<file path="src/rtl/timer_counter_sequencer_pkg.sv">
// Shared definitions for the timer/counter sequencer: FSM state encoding and
// default widths for the prescale timer and the controlled counter.
package timer_counter_sequencer_pkg;

  localparam int TIMER_W_DEF = 4;
  localparam int COUNT_W_DEF = 7;

  typedef enum logic [1:0] {
    IDLE  = 2'd0,
    RUN   = 2'd1,
    PAUSE = 2'd2,
    DONE  = 2'd3
  } state_e;

endpackage

</file>
<file path="src/rtl/timer_counter_sequencer_prescale_timer.sv">
// Prescale timer: counts 0..period while enabled and emits a one-cycle tick
// on the cycle it wraps. clr forces it back to zero.
module prescale_timer #(
  parameter int W = 4
) (
  input  logic         clk,
  input  logic         reset,
  input  logic         en,
  input  logic         clr,
  input  logic [W-1:0] period,
  output logic [W-1:0] timer,
  output logic         tick
);

  assign tick = en && (timer == period);

  // NOTE: sequential state uses <= so every register samples pre-edge values.
  always_ff @(posedge clk) begin
    if (!reset)      timer <= '0;
    else if (clr)    timer <= '0;
    else if (tick)   timer <= '0;
    else if (en)     timer <= timer + 1'b1;
  end

endmodule

</file>
<file path="src/rtl/timer_counter_sequencer.sv">
// Sequencer for the prescale-timer / controlled-counter pair: start/stop/pause
// control, shadowed run configuration and completion flag.
// Build option: define AUTO_RELOAD_EN for continuous reload instead of single-shot.
module timer_counter_sequencer
  import timer_counter_sequencer_pkg::*;
#(
  parameter int TIMER_W = TIMER_W_DEF,
  parameter int COUNT_W = COUNT_W_DEF
) (
  input  logic               clk,
  input  logic               reset,
  input  logic               start,
  input  logic               stop,
  input  logic               pause,
  input  logic [TIMER_W-1:0] prescale,
  input  logic [COUNT_W-1:0] limit,
  output logic [TIMER_W-1:0] timer,
  output logic [COUNT_W-1:0] control_counter,
  output logic               busy,
  output logic               done
);

  state_e             state, state_nxt;
  logic [TIMER_W-1:0] shadow_p;
  logic [COUNT_W-1:0] shadow_l;
  logic               active, load, abort, run_go, tick, terminal;

  assign active   = (state == RUN) || (state == PAUSE);
  assign load     = (state == IDLE) && start;
  assign abort    = active && stop;
  // Leaving PAUSE advances on the same edge, so frozen cycles equal pause-high cycles.
  assign run_go   = active && !stop && !pause;
  assign terminal = tick && (control_counter == shadow_l);
  assign busy     = active;

  prescale_timer #(.W(TIMER_W)) u_timer (
    .clk    (clk),
    .reset  (reset),
    .en     (run_go),
    .clr    (load || abort),
    .period (shadow_p),
    .timer  (timer),
    .tick   (tick)
  );

  always_ff @(posedge clk) begin
    if (!reset) state <= IDLE;
    else        state <= state_nxt;
  end

  // NOTE: next-state gets a default before the case so no latch is inferred.
  always_comb begin
    state_nxt = state;
    unique case (state)
      IDLE:       if (start) state_nxt = RUN;
      RUN, PAUSE: begin
        if (stop)          state_nxt = IDLE;
        else if (pause)    state_nxt = PAUSE;
        else if (terminal) begin
`ifdef AUTO_RELOAD_EN
          state_nxt = RUN;
`else
          state_nxt = DONE;
`endif
        end else           state_nxt = RUN;
      end
      DONE:       state_nxt = IDLE;
      default:    state_nxt = IDLE;
    endcase
  end

  always_ff @(posedge clk) begin
    if (!reset) begin
      shadow_p        <= '0;
      shadow_l        <= '0;
      control_counter <= '0;
      done            <= 1'b0;
    end else begin
      done <= terminal;
      if (load) begin
        shadow_p        <= prescale;
        shadow_l        <= limit;
        control_counter <= '0;
      end else if (abort) begin
        control_counter <= '0;
      end else if (tick) begin
        if (!terminal) control_counter <= control_counter + 1'b1;
`ifdef AUTO_RELOAD_EN
        else           control_counter <= '0;
`endif
      end
    end
  end

endmodule
</file>
<file path="config.mk">
export PLATFORM = ihp-sg13g2
export DESIGN_NAME = timer_counter_sequencer
export DESIGN_NICKNAME = d
export VERILOG_FILES = /design/src/rtl/timer_counter_sequencer_pkg.sv /design/src/rtl/timer_counter_sequencer_prescale_timer.sv /design/src/rtl/timer_counter_sequencer.sv
export SDC_FILE = /design/constraint.sdc
export NUM_CORES = 1
export LEC_CHECK = 0
export BUFFER_PORTS_ARGS = -buffer_cell sg13g2_buf_2
export CORE_MARGIN = 24
export CORE_UTILIZATION = 50
export CTS_CLUSTER_DIAMETER = 50
export DETAILED_ROUTE_END_ITERATION = 8
export PLACE_DENSITY = 0.76
export SLEW_MARGIN = 25
export SYNTH_ARGS = -nofsm -noshare
export SYNTH_HDL_FRONTEND = slang
export SYNTH_SLANG_ARGS = --single-unit
</file>
<file path="constraint.sdc">
create_clock -name clk -period 1.5 [get_ports clk]
set_input_delay 0.075 -clock clk [delete_from_list [all_inputs] [get_ports clk]]
set_output_delay 0.075 -clock clk [all_outputs]
set_load 0.02 [all_outputs]
</file>
<file path="ihp-sg13g2_excerpts/config.mk">
# Some lines of ihp-sg13g2/config.mk
# The design's config.mk overrides what is set with ?=.
export DONT_USE_CELLS += \
sg13g2_lgcp_1 \
sg13g2_sighold \
sg13g2_slgcp_1 \
sg13g2_dfrbp_2
export MIN_ROUTING_LAYER    ?= Metal2
export MAX_ROUTING_LAYER    ?= Metal5
</file>
<file path="ihp-sg13g2_excerpts/tech.lef">
# Some lines of ihp-sg13g2/lef/sg13g2_tech.lef
LAYER Metal1
  TYPE ROUTING ;
  DIRECTION HORIZONTAL ;
  PITCH 0.42 ;
  WIDTH 0.16 ;
END Metal1
LAYER Metal2
  TYPE ROUTING ;
  DIRECTION VERTICAL ;
  PITCH 0.48 ;
  WIDTH 0.20 ;
END Metal2
LAYER Metal3
  TYPE ROUTING ;
  DIRECTION HORIZONTAL ;
  PITCH 0.42 ;
  WIDTH 0.20 ;
END Metal3
LAYER Metal4
  TYPE ROUTING ;
  DIRECTION VERTICAL ;
  PITCH 0.48 ;
  WIDTH 0.20 ;
END Metal4
LAYER Metal5
  TYPE ROUTING ;
  DIRECTION HORIZONTAL ;
  PITCH 0.42 ;
  WIDTH 0.20 ;
END Metal5
# Some lines of ihp-sg13g2/lef/sg13g2_stdcell.lef
SITE CoreSite
  CLASS CORE ;
  SIZE 0.48 BY 3.78 ;
END CoreSite
</file>
<file path="ihp-sg13g2_excerpts/setRC.tcl">
# Some lines of ihp-sg13g2/setRC.tcl
# Resistance in kohm and capacitance in pF, per um of wire. Final timing uses extracted values instead.
set_layer_rc -layer Metal2 -resistance 2.53519E-03 -capacitance 1.69121E-04
set_layer_rc -layer Metal3 -resistance 1.54329E-03 -capacitance 1.82832E-04
set_layer_rc -layer Metal4 -resistance 6.31424E-04 -capacitance 1.66454E-04
set_layer_rc -layer Metal5 -resistance 6.84051E-04 -capacitance 8.57431E-05
set_wire_rc -signal -resistance 2.07259E-03 -capacitance 1.73072E-04
set_wire_rc -clock -resistance 2.48603E-03 -capacitance 1.44812E-04
</file>
<file path="ihp-sg13g2_excerpts/cells.lib">
/* An excerpt, not the whole library; the values are those that the flow read. It holds, for a
   selection of cell families, the type with the most instances after synthesis (run 1). It also
   covers part of the worst setup path after synthesis (run 1). Delay tables are given for some arcs
   of that path, cut to the rows and columns near its slews and loads. Of an arc's conditions, only
   those that set its delay on the path are kept. Further tables are examples, with their first few
   index points only. Everything else is left out. */
/* ihp-sg13g2/lib/sg13g2_stdcell_typ_1p20V_25C.lib */
library (sg13g2_stdcell_typ_1p20V_25C) {
  delay_model : table_lookup;
  capacitive_load_unit (1,pf);
  leakage_power_unit : "1pW";
  time_unit : "1ns";
  voltage_unit : "1V";
  input_threshold_pct_fall : 50;
  input_threshold_pct_rise : 50;
  nom_temperature : 25;
  nom_voltage : 1.2;
  output_threshold_pct_fall : 50;
  output_threshold_pct_rise : 50;
  slew_lower_threshold_pct_fall : 20;
  slew_lower_threshold_pct_rise : 20;
  slew_upper_threshold_pct_fall : 80;
  slew_upper_threshold_pct_rise : 80;
  operating_conditions (sg13g2_stdcell_typ_1p20V_25C) {
    process : 1;
    temperature : 25;
    voltage : 1.2;
  }
  lu_table_template (TIMING_DELAY_7x7ds1) {
    variable_1 : input_net_transition;
    variable_2 : total_output_net_capacitance;
  }
  power_lut_template (passive_POWER_7x1ds1) {
    variable_1 : input_transition_time;
  }
  cell (sg13g2_and2_1) {
    area : 9.072;
    cell_leakage_power : 137.61;
    pin (X) {
      direction : "output";
      function : "(A*B)";
    }
    pin (A) {
      direction : "input";
      capacitance : 0.00254256;
      rise_capacitance : 0.00254437;
      fall_capacitance : 0.00254074;
    }
    pin (B) {
      direction : "input";
      capacitance : 0.00253612;
      rise_capacitance : 0.0025895;
      fall_capacitance : 0.00248274;
    }
  }
  cell (sg13g2_dfrbpq_1) {
    area : 48.9888;
    cell_leakage_power : 510.516;
    pin (Q) {
      direction : "output";
      function : "IQ";
      timing () {
        related_pin : "CLK";
        timing_sense : non_unate;
        timing_type : rising_edge;
        cell_fall (TIMING_DELAY_7x7ds1) {
          index_1 ("0.0186, 0.0966, 0.174");
          index_2 ("0.001, 0.0234, 0.039");
          values ( \
            "0.154285, 0.209118, 0.243731", \
            "0.191894, 0.246853, 0.281603", \
            "0.217177, 0.272107, 0.306819" \
          );
        }
      }
    }
    pin (CLK) {
      direction : "input";
      capacitance : 0.00276968;
      rise_capacitance : 0.00296935;
      fall_capacitance : 0.00253673;
      internal_power () {
        rise_power (passive_POWER_7x1ds1) {
          index_1 ("0.0186, 0.0966, 0.174");
          values ( \
            "0.0110468, 0.0106605, 0.0106869" \
          );
        }
      }
    }
    pin (D) {
      direction : "input";
      capacitance : 0.00141962;
      rise_capacitance : 0.00140953;
      fall_capacitance : 0.00142972;
    }
    pin (RESET_B) {
      direction : "input";
      capacitance : 0.00508666;
      rise_capacitance : 0.00509659;
      fall_capacitance : 0.00507838;
    }
    ff (IQ,IQN) {
      clear : "RESET_B'";
      clocked_on : "CLK";
      next_state : "D";
    }
  }
  cell (sg13g2_mux2_1) {
    area : 18.144;
    cell_leakage_power : 246.339;
    pin (X) {
      direction : "output";
      function : "(!S*A0)+(S*A1)";
      timing () {
        related_pin : "S";
        timing_sense : negative_unate;
        timing_type : combinational;
        when : "(A0 * !A1)";
        cell_fall (TIMING_DELAY_7x7ds1) {
          index_1 ("0.0186, 0.0966, 0.174");
          index_2 ("0.001, 0.0234, 0.039");
          values ( \
            "0.138607, 0.204684, 0.240811", \
            "0.171992, 0.237997, 0.274246", \
            "0.193266, 0.259153, 0.295551" \
          );
        }
      }
    }
    pin (A0) {
      direction : "input";
      capacitance : 0.00278055;
      rise_capacitance : 0.00282301;
      fall_capacitance : 0.00273808;
    }
    pin (A1) {
      direction : "input";
      capacitance : 0.00288461;
      rise_capacitance : 0.0029269;
      fall_capacitance : 0.00284232;
    }
    pin (S) {
      direction : "input";
      capacitance : 0.00505031;
      rise_capacitance : 0.00509659;
      fall_capacitance : 0.00500403;
    }
  }
  cell (sg13g2_nand4_1) {
    area : 10.8864;
    pin (Y) {
      direction : "output";
      function : "!(A*B*C*D)";
      timing () {
        related_pin : "B";
        timing_sense : negative_unate;
        timing_type : combinational;
        cell_fall (TIMING_DELAY_7x7ds1) {
          index_1 ("0.174, 0.3294");
          index_2 ("0.001, 0.0234");
          values ( \
            "0.115536, 0.311595", \
            "0.142168, 0.366828" \
          );
        }
      }
    }
    pin (A) {
      direction : "input";
      capacitance : 0.00287103;
      rise_capacitance : 0.00290247;
      fall_capacitance : 0.00283958;
    }
    pin (B) {
      direction : "input";
      capacitance : 0.00301034;
      rise_capacitance : 0.00310698;
      fall_capacitance : 0.00291369;
    }
    pin (C) {
      direction : "input";
      capacitance : 0.00302907;
      rise_capacitance : 0.00313842;
      fall_capacitance : 0.00291972;
    }
    pin (D) {
      direction : "input";
      capacitance : 0.00299934;
      rise_capacitance : 0.00312127;
      fall_capacitance : 0.00287742;
    }
  }
  cell (sg13g2_nor3_2) {
    area : 16.3296;
    pin (Y) {
      direction : "output";
      function : "!(A+B+C)";
      timing () {
        related_pin : "C";
        timing_sense : negative_unate;
        timing_type : combinational;
        cell_rise (TIMING_DELAY_7x7ds1) {
          index_1 ("0.174, 0.3294, 0.6408");
          index_2 ("0.001, 0.0468");
          values ( \
            "0.0837911, 0.313448", \
            "0.103388, 0.372808", \
            "0.131708, 0.469908" \
          );
        }
      }
    }
    pin (A) {
      direction : "input";
      capacitance : 0.00575969;
      rise_capacitance : 0.00569391;
      fall_capacitance : 0.00582547;
    }
    pin (B) {
      direction : "input";
      capacitance : 0.0057518;
      rise_capacitance : 0.00575015;
      fall_capacitance : 0.00575344;
    }
    pin (C) {
      direction : "input";
      capacitance : 0.00557185;
      rise_capacitance : 0.00574315;
      fall_capacitance : 0.00540054;
    }
  }
  cell (sg13g2_xnor2_1) {
    area : 14.5152;
    pin (Y) {
      direction : "output";
      function : "!(A^B)";
      timing () {
        related_pin : "B";
        timing_sense : positive_unate;
        timing_type : combinational;
        when : "A";
        cell_fall (TIMING_DELAY_7x7ds1) {
          index_1 ("0.0186, 0.0966");
          index_2 ("0.001, 0.0234, 0.039");
          values ( \
            "0.0719399, 0.16319, 0.226812", \
            "0.103958, 0.197621, 0.261463" \
          );
        }
      }
    }
    pin (A) {
      direction : "input";
      capacitance : 0.00562179;
      rise_capacitance : 0.00565498;
      fall_capacitance : 0.0055886;
    }
    pin (B) {
      direction : "input";
      capacitance : 0.00508831;
      rise_capacitance : 0.00510961;
      fall_capacitance : 0.00506701;
    }
  }
  cell (sg13g2_xor2_1) {
    area : 14.5152;
    cell_leakage_power : 184.817;
    pin (X) {
      direction : "output";
      function : "(A^B)";
    }
    pin (A) {
      direction : "input";
      capacitance : 0.00574527;
      rise_capacitance : 0.00581365;
      fall_capacitance : 0.00567688;
    }
    pin (B) {
      direction : "input";
      capacitance : 0.00513561;
      rise_capacitance : 0.00521677;
      fall_capacitance : 0.00505445;
    }
  }
}
</file>
**Yosys cells after proc, flatten, opt, wreduce, memory -nomap -nowiden**

Index checks and enable logic that the tools add are counted.
W data, S select, Z words.

- Bits in registers: 25
- Bits of input ports: 16
- Output and inout port bits: 13
- Logic and storage cells: 36

- Add/sub/neg operators: 2
- Eq/ne operators: 6
- Muxes and demuxes: 5
- Bitwise logic cells: 2
- Reductions and logical operators: 15

Operator list:

| cell | count |
|---|---|
| $mux W2 | 4 |
| $add A7 B1 Y7 const B | 1 |
| $eq A7 B7 Y1 | 1 |
| $logic_and A1 B1 Y1 | 6 |
| $pmux W2 S3 | 1 |
| $reduce_or A3 Y1 | 2 |
| $add A4 B1 Y4 const B | 1 |
| $eq A2 B2 Y1 const B | 2 |
| $eq A4 B4 Y1 | 1 |
| $eq A2 B1 Y1 const B | 1 |
| $logic_not A1 Y1 | 2 |
| $logic_not A2 Y1 | 1 |
| $logic_or A1 B1 Y1 | 2 |
| $ne A2 B2 Y1 const B | 1 |
| $not A1 Y1 | 2 |
| $reduce_and A2 Y1 | 1 |
| $reduce_or A2 Y1 | 1 |

**Logic depth before layout (Yosys ltp)**

Gate-level depths: netlist (run 1).

- Word-level depth: 10
- Mapped depth: 6

**Modules after synthesis**

From an unflattened synthesis (run 1), not the netlist that was laid out.

- Cells, all modules: 137
- Area total of the unflattened synthesis: 2476.7 µm²

Modules (own cells, without submodules):

| module | instances | cells each | area an instance (µm²) | seq. area each (µm²) |
|---|---|---|---|---|
| timer_counter_sequencer | 1 | 110 | 2037.6 | 1028.8 |
| prescale_timer | 1 | 27 | 439.1 | 196.0 |

**Least setup slack after synthesis (run 1)**

OpenSTA, ideal clock, no wires.

- Path kind: register to register
- Start: register state[1]
- End: register control_counter[6]
- Library setup time: 0.122 ns
- Arrival: 1.081 ns
- Data required time: 1.378 ns
- Slack: 0.297 ns
- Stages on the path, launching flop included: 6
- Path through: dfrbpq_1 xnor2_1 nor4_2 nand4_1 nor3_2 mux2_1

- Word-level cells in the longest chain between the ends: 8
- Elaborated cells on any way between the ends: 13
- Those cells by class: 2 x eq/ne; 1 x bitwise; 10 x reduce/logical

Ends and longest elaborated chain:

| what | line | source |
|---|---|---|
| start, declared | timer_counter_sequencer.sv:23 | `state_e state, state_nxt;` |
| start signal, assigned | timer_counter_sequencer.sv:48 | `else state <= state_nxt;` |
| $eq A2 B1 Y1 or $eq A2 B2 Y1 (tied branches) | timer_counter_sequencer.sv:28 | `assign active = (state == RUN) \|\| (state == PAUSE);` |
| $logic_or A1 B1 Y1 | timer_counter_sequencer.sv:28 |  |
| $logic_and A1 B1 Y1 (2 in series) | timer_counter_sequencer.sv:32 | `assign run_go = active && !stop && !pause;` |
| $logic_and A1 B1 Y1 | timer_counter_sequencer_prescale_timer.sv:15 | `assign tick = en && (timer == period);` |
| $logic_and A1 B1 Y1 | timer_counter_sequencer.sv:33 | `assign terminal = tick && (control_counter == shadow_l);` |
| $not A1 Y1 (no source line) | n/a |  |
| $reduce_and A2 Y1 (no source line) | n/a |  |
| end signal, assigned | timer_counter_sequencer.sv:87 | `if (!terminal) control_counter <= control_counter + 1'b1;` |
| end, declared | timer_counter_sequencer.sv:18 | `output logic [COUNT_W-1:0] control_counter,` |

Parallel ways exist; a longest one is shown, timed or not.
A chain may end at the register's enable or synchronous reset.

**Worst setup path after layout (run 1)**

- Start: register control_counter[2]
- End: register control_counter[6]

- Word-level cells in the longest chain between the ends: 4
- Elaborated cells on any way between the ends: 5
- Those cells by class: 1 x add/sub; 1 x eq/ne; 1 x bitwise; 2 x reduce/logical

Ends and longest elaborated chain:

| what |
|---|
| parallel branches: the longest is 4 deep, another holds $add A7 B1 Y7 |

Parallel ways; which one is timed is not known.

**Use of the excerpt's cells after synthesis (run 1)**

Instances and area:

| library cell | count | area of all instances (µm²) |
|---|---|---|
| dfrbpq_1 | 25 | 1224.7 |
| and2_1 | 16 | 145.2 |
| mux2_1 | 13 | 235.9 |
| xor2_1 | 11 | 159.7 |
| xnor2_1 | 5 | 72.6 |
| nand4_1 | 5 | 54.4 |
| nor3_2 | 1 | 16.3 |
| types not in the excerpt (18) | 53 | 482.6 |
| all cells | 129 | 2391.4 |

**Cell delays on the worst setup path before layout (run 1)**

OpenSTA, ideal clock, no wires.

- Path kind: register to register
- Launch clock arrival: 0.0000 ns

Arc by arc:

| library cell | timing arc | edges | input transition (ns) | output load (pF) | arc delay (ns) | arrival at the output (ns) |
|---|---|---|---|---|---|---|
| dfrbpq_1 | CLK->Q | rise->fall | 0.0000 | 0.0160 | 0.1819 | 0.1819 |
| xnor2_1 | B->Y | fall->fall | 0.0574 | 0.0147 | 0.1443 | 0.3262 |
| nor4_2 | A->Y | fall->rise | 0.1062 | 0.0212 | 0.2607 | 0.5868 |
| nand4_1 | B->Y | rise->fall | 0.2389 | 0.0109 | 0.2182 | 0.8051 |
| nor3_2 | C->Y | fall->rise | 0.1758 | 0.0051 | 0.1046 | 0.9097 |
| mux2_1 | S->X | rise->fall | 0.0922 | 0.0014 | 0.1714 | 1.0810 |

- Arrival: 1.0810 ns
- Data required time: 1.3782 ns
- Slack: 0.2971 ns

==> key figures, run 1 <==
Outcome
  • Status: finished clean

Finish
  • Sequential Area: 1220 um2
  • Fin util: 0.657
  • Area Growth Syn to Fin: 22.1%
  • Design Area, Final: 2920 um2
  • Layout fillers: approximately 220
  • Multi-input gate area in the final layout: 1100 um2
  • Nets@finish: 208
  • Diode count: 0
  • Share of cells above drive strength 1: 0.192

Clocking
  • CTS sink count: 25
  • Clock tree buffer depth: 2
  • CTS tree: done
  • Total CTS buffers: 5
  • Clock transition at the registers of the reported paths: 80 ps
  • Post-cts sizing count: 0
  • Skew-Pair Late Insertion Delay: 210 ps
  • Clock root buffer: buf_2
  • Htree depth: 2

Yosys
  • Simple-gate share of the synthesized area: 0.204
  • Yosys top cell area share: 0.512
  • Largest family of logic cells by synthesized area: simple AND/OR/NAND/NOR gates
  • Compound-Gate Fraction of Synth Area: 0.0592
  • Area share of xor/xnor cells in the synthesized design: 0.0971
  • Synth area leader: dfrbpq_1
  • Count of cell types in the netlist: 25
  • Mux share of post-synthesis cell area: 0.0986
  • Ranking of synthesized cells by area: dfrbpq_1, mux2_1, xor2_1
  • Mean post-synth cell area: 18.5 um2
  • Sequential area share after synthesis: 0.512
  • Number of synthesized register bits: 25
  • Yosys Warn Count: 1
  • Mapped Cells: 129
  • Synthesized cell area: 2390 um2

GRT
  • Global-route usage over all layers: 0.0461
  • Vias in the first global route: ~1.1k
  • First-pass GRT wire length: slightly below 7000 um
  • Total gr overflow: 0
  • Largest net degree at the start of global routing: 9
  • Initial antenna violation count: 0

Timing
  • Fmax: 0.736 GHz
  • Minimum clock period after layout: 1360 ps
  • RSZ-0062 raised after global routing: false
  • Least-Margin Pin Slew: approximately 300 ps
  • Clock skew: 3.85 ps
  • # setup viols final: 0
  • Final hold viol count: 0
  • Max-fanout violation count: 0
  • Worst slew margin: 0.879
  • Setup TNS: 0 ps
  • Period utilization: 0.906
  • Slew Viols, Final: 0

Routing
  • DRT Pass-1 Iters: 4
  • DR WL/cell: 22.0 um
  • Metal3 wire length: 1680 um
  • Top Layer Used: Metal4
  • DR WL Metal4: approximately 190 um
  • DRC errors left: 0
  • ANT nets after route: 0
  • DR vias: 1054
  • Drt initial violations: 57
  • Drt total wl: 4240 um
  • Via density: 5.46
  • WL Metal2: 2360 um

Power
  • Peak VDD IR: 0.0107 V
  • Int Pwr: 1050 uW
  • Pwr Total: 1280 uW
  • PD cells: 437 nW/um2
  • Comb power frac: 0.100
  • Psw: roughly 220 uW
  • Reg power frac: 0.728
  • Clock Power Share: 0.171
  • Sw Share: 0.174
  • Leak Pwr: 0.110 uW

Floorplanning
  • Starting Density: 0.538
  • Die H: roughly 120 um
  • Top Ports: 29
  • Well tap count: 0
  • Die W: between 100 and 150 um
  • Die Area: ~14000 um2
  • Cell Rows: 17
  • Core Area: 4440 um2

Critical path
  • CP max FO: 8
  • Required time worst endpoint: 1600 ps
  • Critical Path End Type: flop
  • R2R depth: 6
  • Arr. time, crit path: 1460 ps
  • R2r setup slk: around 140 ps
  • Crit path launch type: flop
  • Worst Setup Path Type: reg2reg

Placement
  • Placement-stage cell area: 2840 um2
  • DPL Wire Length: 3350 um
  • IO Port Bufs: 28
  • Placer congestion estimate: 0.498

Hold path
  • Worst hold path class: in2reg
  • Hold Path Depth: 3

Job
  • Max_cap viols: 0
[per-stage QoR]
step | cells | setup slack (ps) | hold WS (ps)
2_1_floorplan | 153 | 297 | 135
6_report | 193 | 141 | 41.1
3_5_place_dp | 184 | 188 | 232
5_1_grt | 193 | 55.9 | 15.1
3_3_place_gp | 184 | 254 | 227
4_1_cts | 193 | 157 | 35.9
[power by group through the flow]
stage	Clock [uW]	Sequential [uW]	Combinational, uW
3_5_place_dp	0	949	125
5_1_grt	257	927	143
6_report	219	929	128
4_1_cts	228	928	127
2_1_floorplan	0	946	89.3
3_3_place_gp	0	948	121
[cells in the mapped netlist]
| master | number |
|---|---|
| tiehi | 1 |
| and4_1 | 1 |
| nand3b_1 | 1 |
| or2_2 | 1 |
| nor2b_1 | 1 |
| or3_1 | 5 |
| nor2_1 | 7 |
| buf_2 | 1 |
| nand4_1 | 5 |
| xor2_1 | 11 |
| nor4_1 | 2 |
| and2_1 | 16 |
| dfrbpq_1 | 25 |
| a21oi_1 | 7 |
| xnor2_1 | 5 |
| nor3_1 | 2 |
| nor3_2 | 1 |
| nand3_1 | 3 |
| a221oi_1 | 1 |
| inv_1 | 7 |
| o21ai_1 | 7 |
| nand2_1 | 3 |
| nor4_2 | 1 |
| mux2_1 | 13 |
| buf_1 | 2 |
[critical path, stage by stage, from the launching register on]
cell and delay, ps:
dfrbpq_1 250, xor2_1 120, nor4_1 210, and4_1 300
buf_1 180, nor3_2 70, mux2_1 130
[layout by cell type, fill, tap and decap left out]
| master | instances |
|---|---|
| buf_1 | 5 |
| dfrbpq_1 | 25 |
| nor3_2 | 1 |
| tiehi | 25 |
| mux2_1 | 13 |
| nor4_1 | 2 |
| nor4_2 | 1 |
| and2_1 | 16 |
| nand3_1 | 3 |
| o21ai_1 | 7 |
| inv_1 | 10 |
| nand3b_1 | 1 |
| nor3_1 | 2 |
| buf_2 | 34 |
| dlygate4sd3_1 | 1 |
| nand2_1 | 3 |
| nor2_1 | 7 |
| xor2_1 | 11 |
| a221oi_1 | 1 |
| nor2b_1 | 1 |
| or2_2 | 1 |
| xnor2_1 | 5 |
| and4_1 | 1 |
| nand4_1 | 5 |
| or3_1 | 5 |
| a21oi_1 | 7 |
[cells by family after synthesis]
logic type | count (synthesis)
buf+inv | 10
compound gates | 15
simple gates | 49
flops | 25
other cells | 1
xor+xnor | 16
mux | 13
[metal layers]
| layer | global-route usage | vias up |
|---|---|---|
| Metal4 | 0.00135 | 0 |
| Metal5 | 0 | - |
| Metal2 | 0.129 | 449 |
| Metal1 | - | 563 |
| Metal3 | 0.0627 | 42 |
[what timing repair did]
item | 4_1_cts | 5_1_grt
setup buffers | 0 | 0
hold endpoints to repair | 1 | 0
hold buffers | 1 | 0
[worst paths after layout]
kind | to | from
worst min register to register | u_timer.timer[3] | u_timer.timer[3]
worst min-delay path | state[1] | pause
worst max-delay path | control_counter[6] | control_counter[2]
worst max register to register | control_counter[6] | control_counter[2]
[state kept, by name, indices dropped and copies added, names as in the netlist]
| signal | flops |
|---|---|
| control_counter | 7 |
| state | 2 |
| shadow_l | 7 |
| u_timer.timer | 4 |
| done | 1 |
| shadow_p | 4 |
[final cells by class]
cell class / instances / share of cell area
clock buffer: 5 / 0.0155
inverter: 7 / 0.0131
multi-input combinational: 93 / 0.376
clock inverter: 3 / 0.00559
timing repair buffer: 35 / 0.108
tie: 25 / 0.0622
sequential: 25 / 0.420
No activity file was read; power rests on OpenSTA's default activity.
==> run 2, diff against run 1 <==
PLACE_DENSITY = 0.74   (was 0.76)
==> run 2 against run 1 <==
  * Via count shrank 1.8%
  * Total power is essentially flat
  * Cell count is the same
  * Sequential power is essentially flat
  * Fmax shrank 2.5%
  * Register-to-register slack lost 40 ps
  * Utilization is essentially flat
  * Design area is essentially flat
  * Non-clock buffer count is the same
  * Critical path type unchanged
  * Critical endpoint unchanged
  * Largest power group unchanged
  * Highest routed layer unchanged
==> key figures, run 2 (same netlist as run 1, synthesis figures left out) <==
Placement
  • Placer congestion estimate: about 0.5
  • Pre-CTS WS: approximately 160 ps
  • DPL Wire Length: 3470 um
  • IO Port Bufs: 28

Critical path
  • Required time worst endpoint: 1600 ps
  • R2R depth: 6
  • CP max stage delay: between 200 and 300 ps
  • Critical Path End Type: flop
  • CP max FO: 7
  • Worst Setup Path Type: reg2reg
  • Crit path launch type: flop
  • Worst path slowest cell: and4_1
  • Critical path cell sequence: xor2_1 -> nor4_1 -> and4_1 -> buf_1 -> nor3_2 -> mux2_1
  • Arr. time, crit path: 1490 ps

Timing
  • Least-Margin Pin Slew: 274 ps
  • Worst slew margin: 0.891
  • Slew Viols, Final: 0
  • Max-fanout violation count: 0
  • Setup TNS: 0 ps
  • Worst hold slack: 48.5 ps
  • Fmax: 0.717 GHz
  • Clock skew: about 3.1 ps
  • Final worst slack: 105 ps
  • Minimum clock period after layout: about 1400 ps
  • Period utilization: 0.930
  • RSZ-0062 raised after global routing: false
  • # setup viols final: 0
  • Final hold viol count: 0

Finish
  • Most frequent cells in the layout: buf_2, dfrbpq_1, tiehi
  • Nets@finish: 208
  • Largest regs: control_counter x7, shadow_l x7
  • Share of cells above drive strength 1: 0.197
  • Area Growth Syn to Fin: 22.2%
  • Diode count: 0
  • Commonest non-fill, non-tap cell in the layout: buf_2

Floorplanning
  • Well tap count: 0
  • Cell Rows: 17
  • Starting Density: 0.538
  • Top Ports: 29
  • Die H: roughly 120 um
  • Core Area: 4440 um2
  • Die Area: 13700 um2
  • Die W: around 120 um

Clocking
  • Post-cts sizing count: 0
  • # Post-CTS Setup Buffers: 0
  • CTS sink count: 25
  • Clock root buffer: buf_2
  • Clock tree buffer depth: 2
  • Skew-Pair Late Insertion Delay: 210 ps
  • Htree depth: 2
  • Clock transition at the registers of the reported paths: 70 ps
  • CTS tree: done
  • Total CTS buffers: 5

GRT
  • Largest net degree at the start of global routing: 9
  • Initial antenna violation count: 0
  • Total gr overflow: 0
  • Vias in the first global route: approximately 1.1k
  • Global-route usage over all layers: 0.0451
  • First-pass GRT wire length: 6750 um

Outcome
  • Status: finished clean

Routing
  • DRC errors left: 0
  • ANT nets after route: 0
  • DRT Pass-1 Iters: 4
  • Drt total wl: 4310 um
  • DR WL/cell: 22.3 um
  • Drt initial violations: 79
  • Via density: 5.36
  • DR vias: around 1.0k

Power
  • Peak VDD IR: ~0.0044 V
  • PD cells: around 440 nW/um2
  • Leak Pwr: 0.107 uW

Hold path
  • Hold Path Depth: 3
  • Worst hold path class: in2reg

Job
  • Max_cap viols: 0
## run 2: cell types whose count changed in the layout (fill, tap and decap cells not counted)
cell and delta:
buf_2 +1, buf_1 -1
## run 2: critical path: cells and delay by family, from the launching register on
kind / cells / cell delay, ps
AND/OR/NAND/NOR: 3 / 590
buffers and inverters: 1 / 180
multiplexers: 1 / 130
XOR/XNOR: 1 / 130
flip-flops: 1 / 250
## run 2: repair_timing
item,CTS,global route
hold buffers,0,1
endpoints found under the hold margin,0,1
endpoints found under the setup margin,0,0
## run 2: path summary, 6_finish.rpt
check	from	end	slack [ps]
hold / removal	pause	state[1]	50
hold reg to reg	control_counter[1]	control_counter[1]	360
setup reg to reg	control_counter[2]	control_counter[6]	110
setup / recovery	control_counter[2]	control_counter[6]	110
## run 2: per-layer routing
metal   wire [um]  GRT usage  part of all wire  vias up
Metal3       1730     0.0684              0.40       19
Metal1          -          -                 -      563
Metal5          0          0                 0        -
Metal2       2520      0.118              0.58      453
Metal4         63          0             0.015        0
## run 2: cell type report
cell class | count | area, um2
Tie cell | 25 | 181
Fill cell | 225 | 1520
Sequential cell | 25 | 1220
Inverter | 7 | 38.1
Multi-Input combinational cell | 93 | 1100
Clock inverter | 3 | 16.3
Timing Repair Buffer | 35 | 318
Clock buffer | 5 | 45.4
## run 2: through the flow
step / utilization / area, um2 / power, uW / std cells
detailed placement: 0.640 / 2840 / 1070 / 184
floorplan: - / 2570 / 1040 / 153
global placement: 0.640 / 2840 / 1070 / 184
global route: 0.658 / 2920 / 1320 / 193
finish: 0.658 / 2920 / 1280 / 193
CTS: 0.654 / 2900 / 1280 / 192
## run 2: where the power goes
part | internal [uW] | switching (uW)
registers | 918 | 10.8
logic | 62.6 | 66.5
clock network | 73.2 | 144
==> run 3, diff against run 2 <==
==> constraint.sdc (replaced) <==
create_clock -name clk -period 1.5 [get_ports clk]
set_input_delay 0.15 -clock clk [delete_from_list [all_inputs] [get_ports clk]]
set_output_delay 0.15 -clock clk [all_outputs]
set_load 0.02 [all_outputs]
==> run 3 against run 2 <==
  * Non-clock buffer count fell by 1
  * Combinational power barely moved
  * Sequential share of layout area up 0.24 points
  * Critical path depth unchanged
  * Hold slack better by 45 ps
  * Die area did not move
  * Sequential cell count unchanged
  * Cell count shrank 0.52%
  * Setup slack lost 3.5 ps
  * Critical endpoint unchanged
  * Fmax shrank 0.25%
==> key figures, run 3 (same netlist as run 1, synthesis figures left out) <==
Timing
  • Minimum clock period after layout: 1400 ps
  • # setup viols final: 0
  • Final hold viol count: 0
  • RSZ-0062 raised after global routing: false
  • Clock skew: 2.17 ps
  • Worst slew margin: 0.891
  • Least-Margin Pin Slew: 273 ps
  • Fmax: 0.715 GHz
  • Period utilization: 0.932
  • Max-fanout violation count: 0
  • Setup TNS: 0 ps
  • Slew Viols, Final: 0

Power
  • Leak Pwr: 0.108 uW
  • Pwr Total: 1270 uW
  • Peak VDD IR: 0.00438 V
  • PD cells: 438 nW/um2

Critical path
  • Arr. time, crit path: 1500 ps
  • Reg2reg start: control_counter[2]
  • Worst Setup Path Type: reg2reg
  • Crit path launch type: flop
  • Critical Path End Type: flop
  • Reg2reg end: control_counter[6]
  • Required time worst endpoint: 1600 ps
  • R2R depth: 6
  • R2r setup slk: 100 ps
  • CP max FO: 7

Floorplanning
  • Starting Density: 0.538
  • Cell Rows: 17
  • Top Ports: 29
  • Core Area: 4440 um2
  • Die Area: approximately 14000 um2
  • Well tap count: 0
  • Die H: about 120 um
  • Die W: 117 um

Hold path
  • Min-Delay Endpoint: state[1]
  • HP Start: stop
  • Hold Path Depth: 2
  • Worst hold path class: in2reg

Routing
  • DR vias: 1033
  • DRC errors left: 0
  • ANT nets after route: 0
  • DR WL/cell: 22.0 um
  • DRT Pass-1 Iters: 4
  • Drt total wl: 4230 um
  • Via density: around 5.4
  • Drt initial violations: 71

Finish
  • Most frequent cells in the layout: buf_2, dfrbpq_1, tiehi
  • Nets@finish: 207
  • Area Growth Syn to Fin: 21.5%
  • Largest regs: control_counter x7, shadow_l x7
  • Layout fillers: 226
  • Diode count: 0
  • Design Area, Final: about 2900 um2
  • Multi-input gate area in the final layout: 1100 um2
  • Sequential Area: 1220 um2
  • Commonest non-fill, non-tap cell in the layout: buf_2
  • Share of cells above drive strength 1: 0.198

Clocking
  • Total CTS buffers: 5
  • Post-cts sizing count: 0
  • Skew-Pair Late Insertion Delay: around 200 ps
  • Htree depth: 2
  • Clock transition at the registers of the reported paths: 70 ps
  • Clock root buffer: buf_2
  • # Post-CTS Setup Buffers: 0
  • Hold_buf cts: 0
  • CTS tree: done
  • CTS sink count: 25
  • Clock tree buffer depth: 2

Placement
  • IO Port Bufs: 28
  • Placer congestion estimate: just under 0.5
  • DPL Wire Length: 3470 um
  • Placement-stage cell area: 2840 um2

GRT
  • Global-route usage over all layers: 0.0451
  • Vias in the first global route: 1087
  • Total gr overflow: 0
  • First-pass GRT wire length: 6750 um
  • Initial antenna violation count: 0
  • Largest net degree at the start of global routing: 9

Job
  • Max_cap viols: 0

Outcome
  • Status: finished clean
## run 3: how the worst max path moves through the flow
stage | from | end | slack, ps
after floorplan | state[1] | control_counter[6] | 300
after global placement | control_counter[6] | control_counter[6] | 240
after detailed placement | control_counter[2] | control_counter[6] | 160
after CTS | control_counter[2] | control_counter[6] | 130
after global routing | control_counter[2] | control_counter[2] | 20
final | control_counter[2] | control_counter[6] | 100
## run 3: final cells by class
cell class | count | share of cell area
tie cells | 25 | 0.0625
flip-flops and latches | 25 | 0.422
repair buffers | 34 | 0.104
clock buffers | 5 | 0.0156
clock inverters | 3 | 0.00562
inverters | 7 | 0.0131
multi-input cells | 93 | 0.378
## run 3: routing by layer
layer | track usage | up-vias | routed length, um
Metal1 | - | 561 | -
Metal4 | 0 | 2 | 64
Metal5 | 0 | - | 1
Metal3 | 0.0684 | 23 | 1740
Metal2 | 0.118 | 447 | 2420
## run 3: metrics by stage
step	worst slack, ps	hold WS [ps]	instances	utilization
final	102	93.3	192	0.654
after global routing	15.9	59.8	192	0.654
after CTS	131	79.7	192	0.654
after detailed placement	162	309	184	0.640
after global placement	242	305	184	0.640
after floorplan	297	210	153	-
## run 3: where the power goes
group	total, uW	switching, uW	internal (uW)
logic	127	65.6	61.2
registers	929	10.9	918
clock network	217	143	73.2
## run 3: critical path, cell delays in order, from the launching register on
cell      delay [ps]
dfrbpq_1         250
xor2_1           130
nor4_1           230
and4_1           300
buf_1            180
nor3_2            70
mux2_1           130
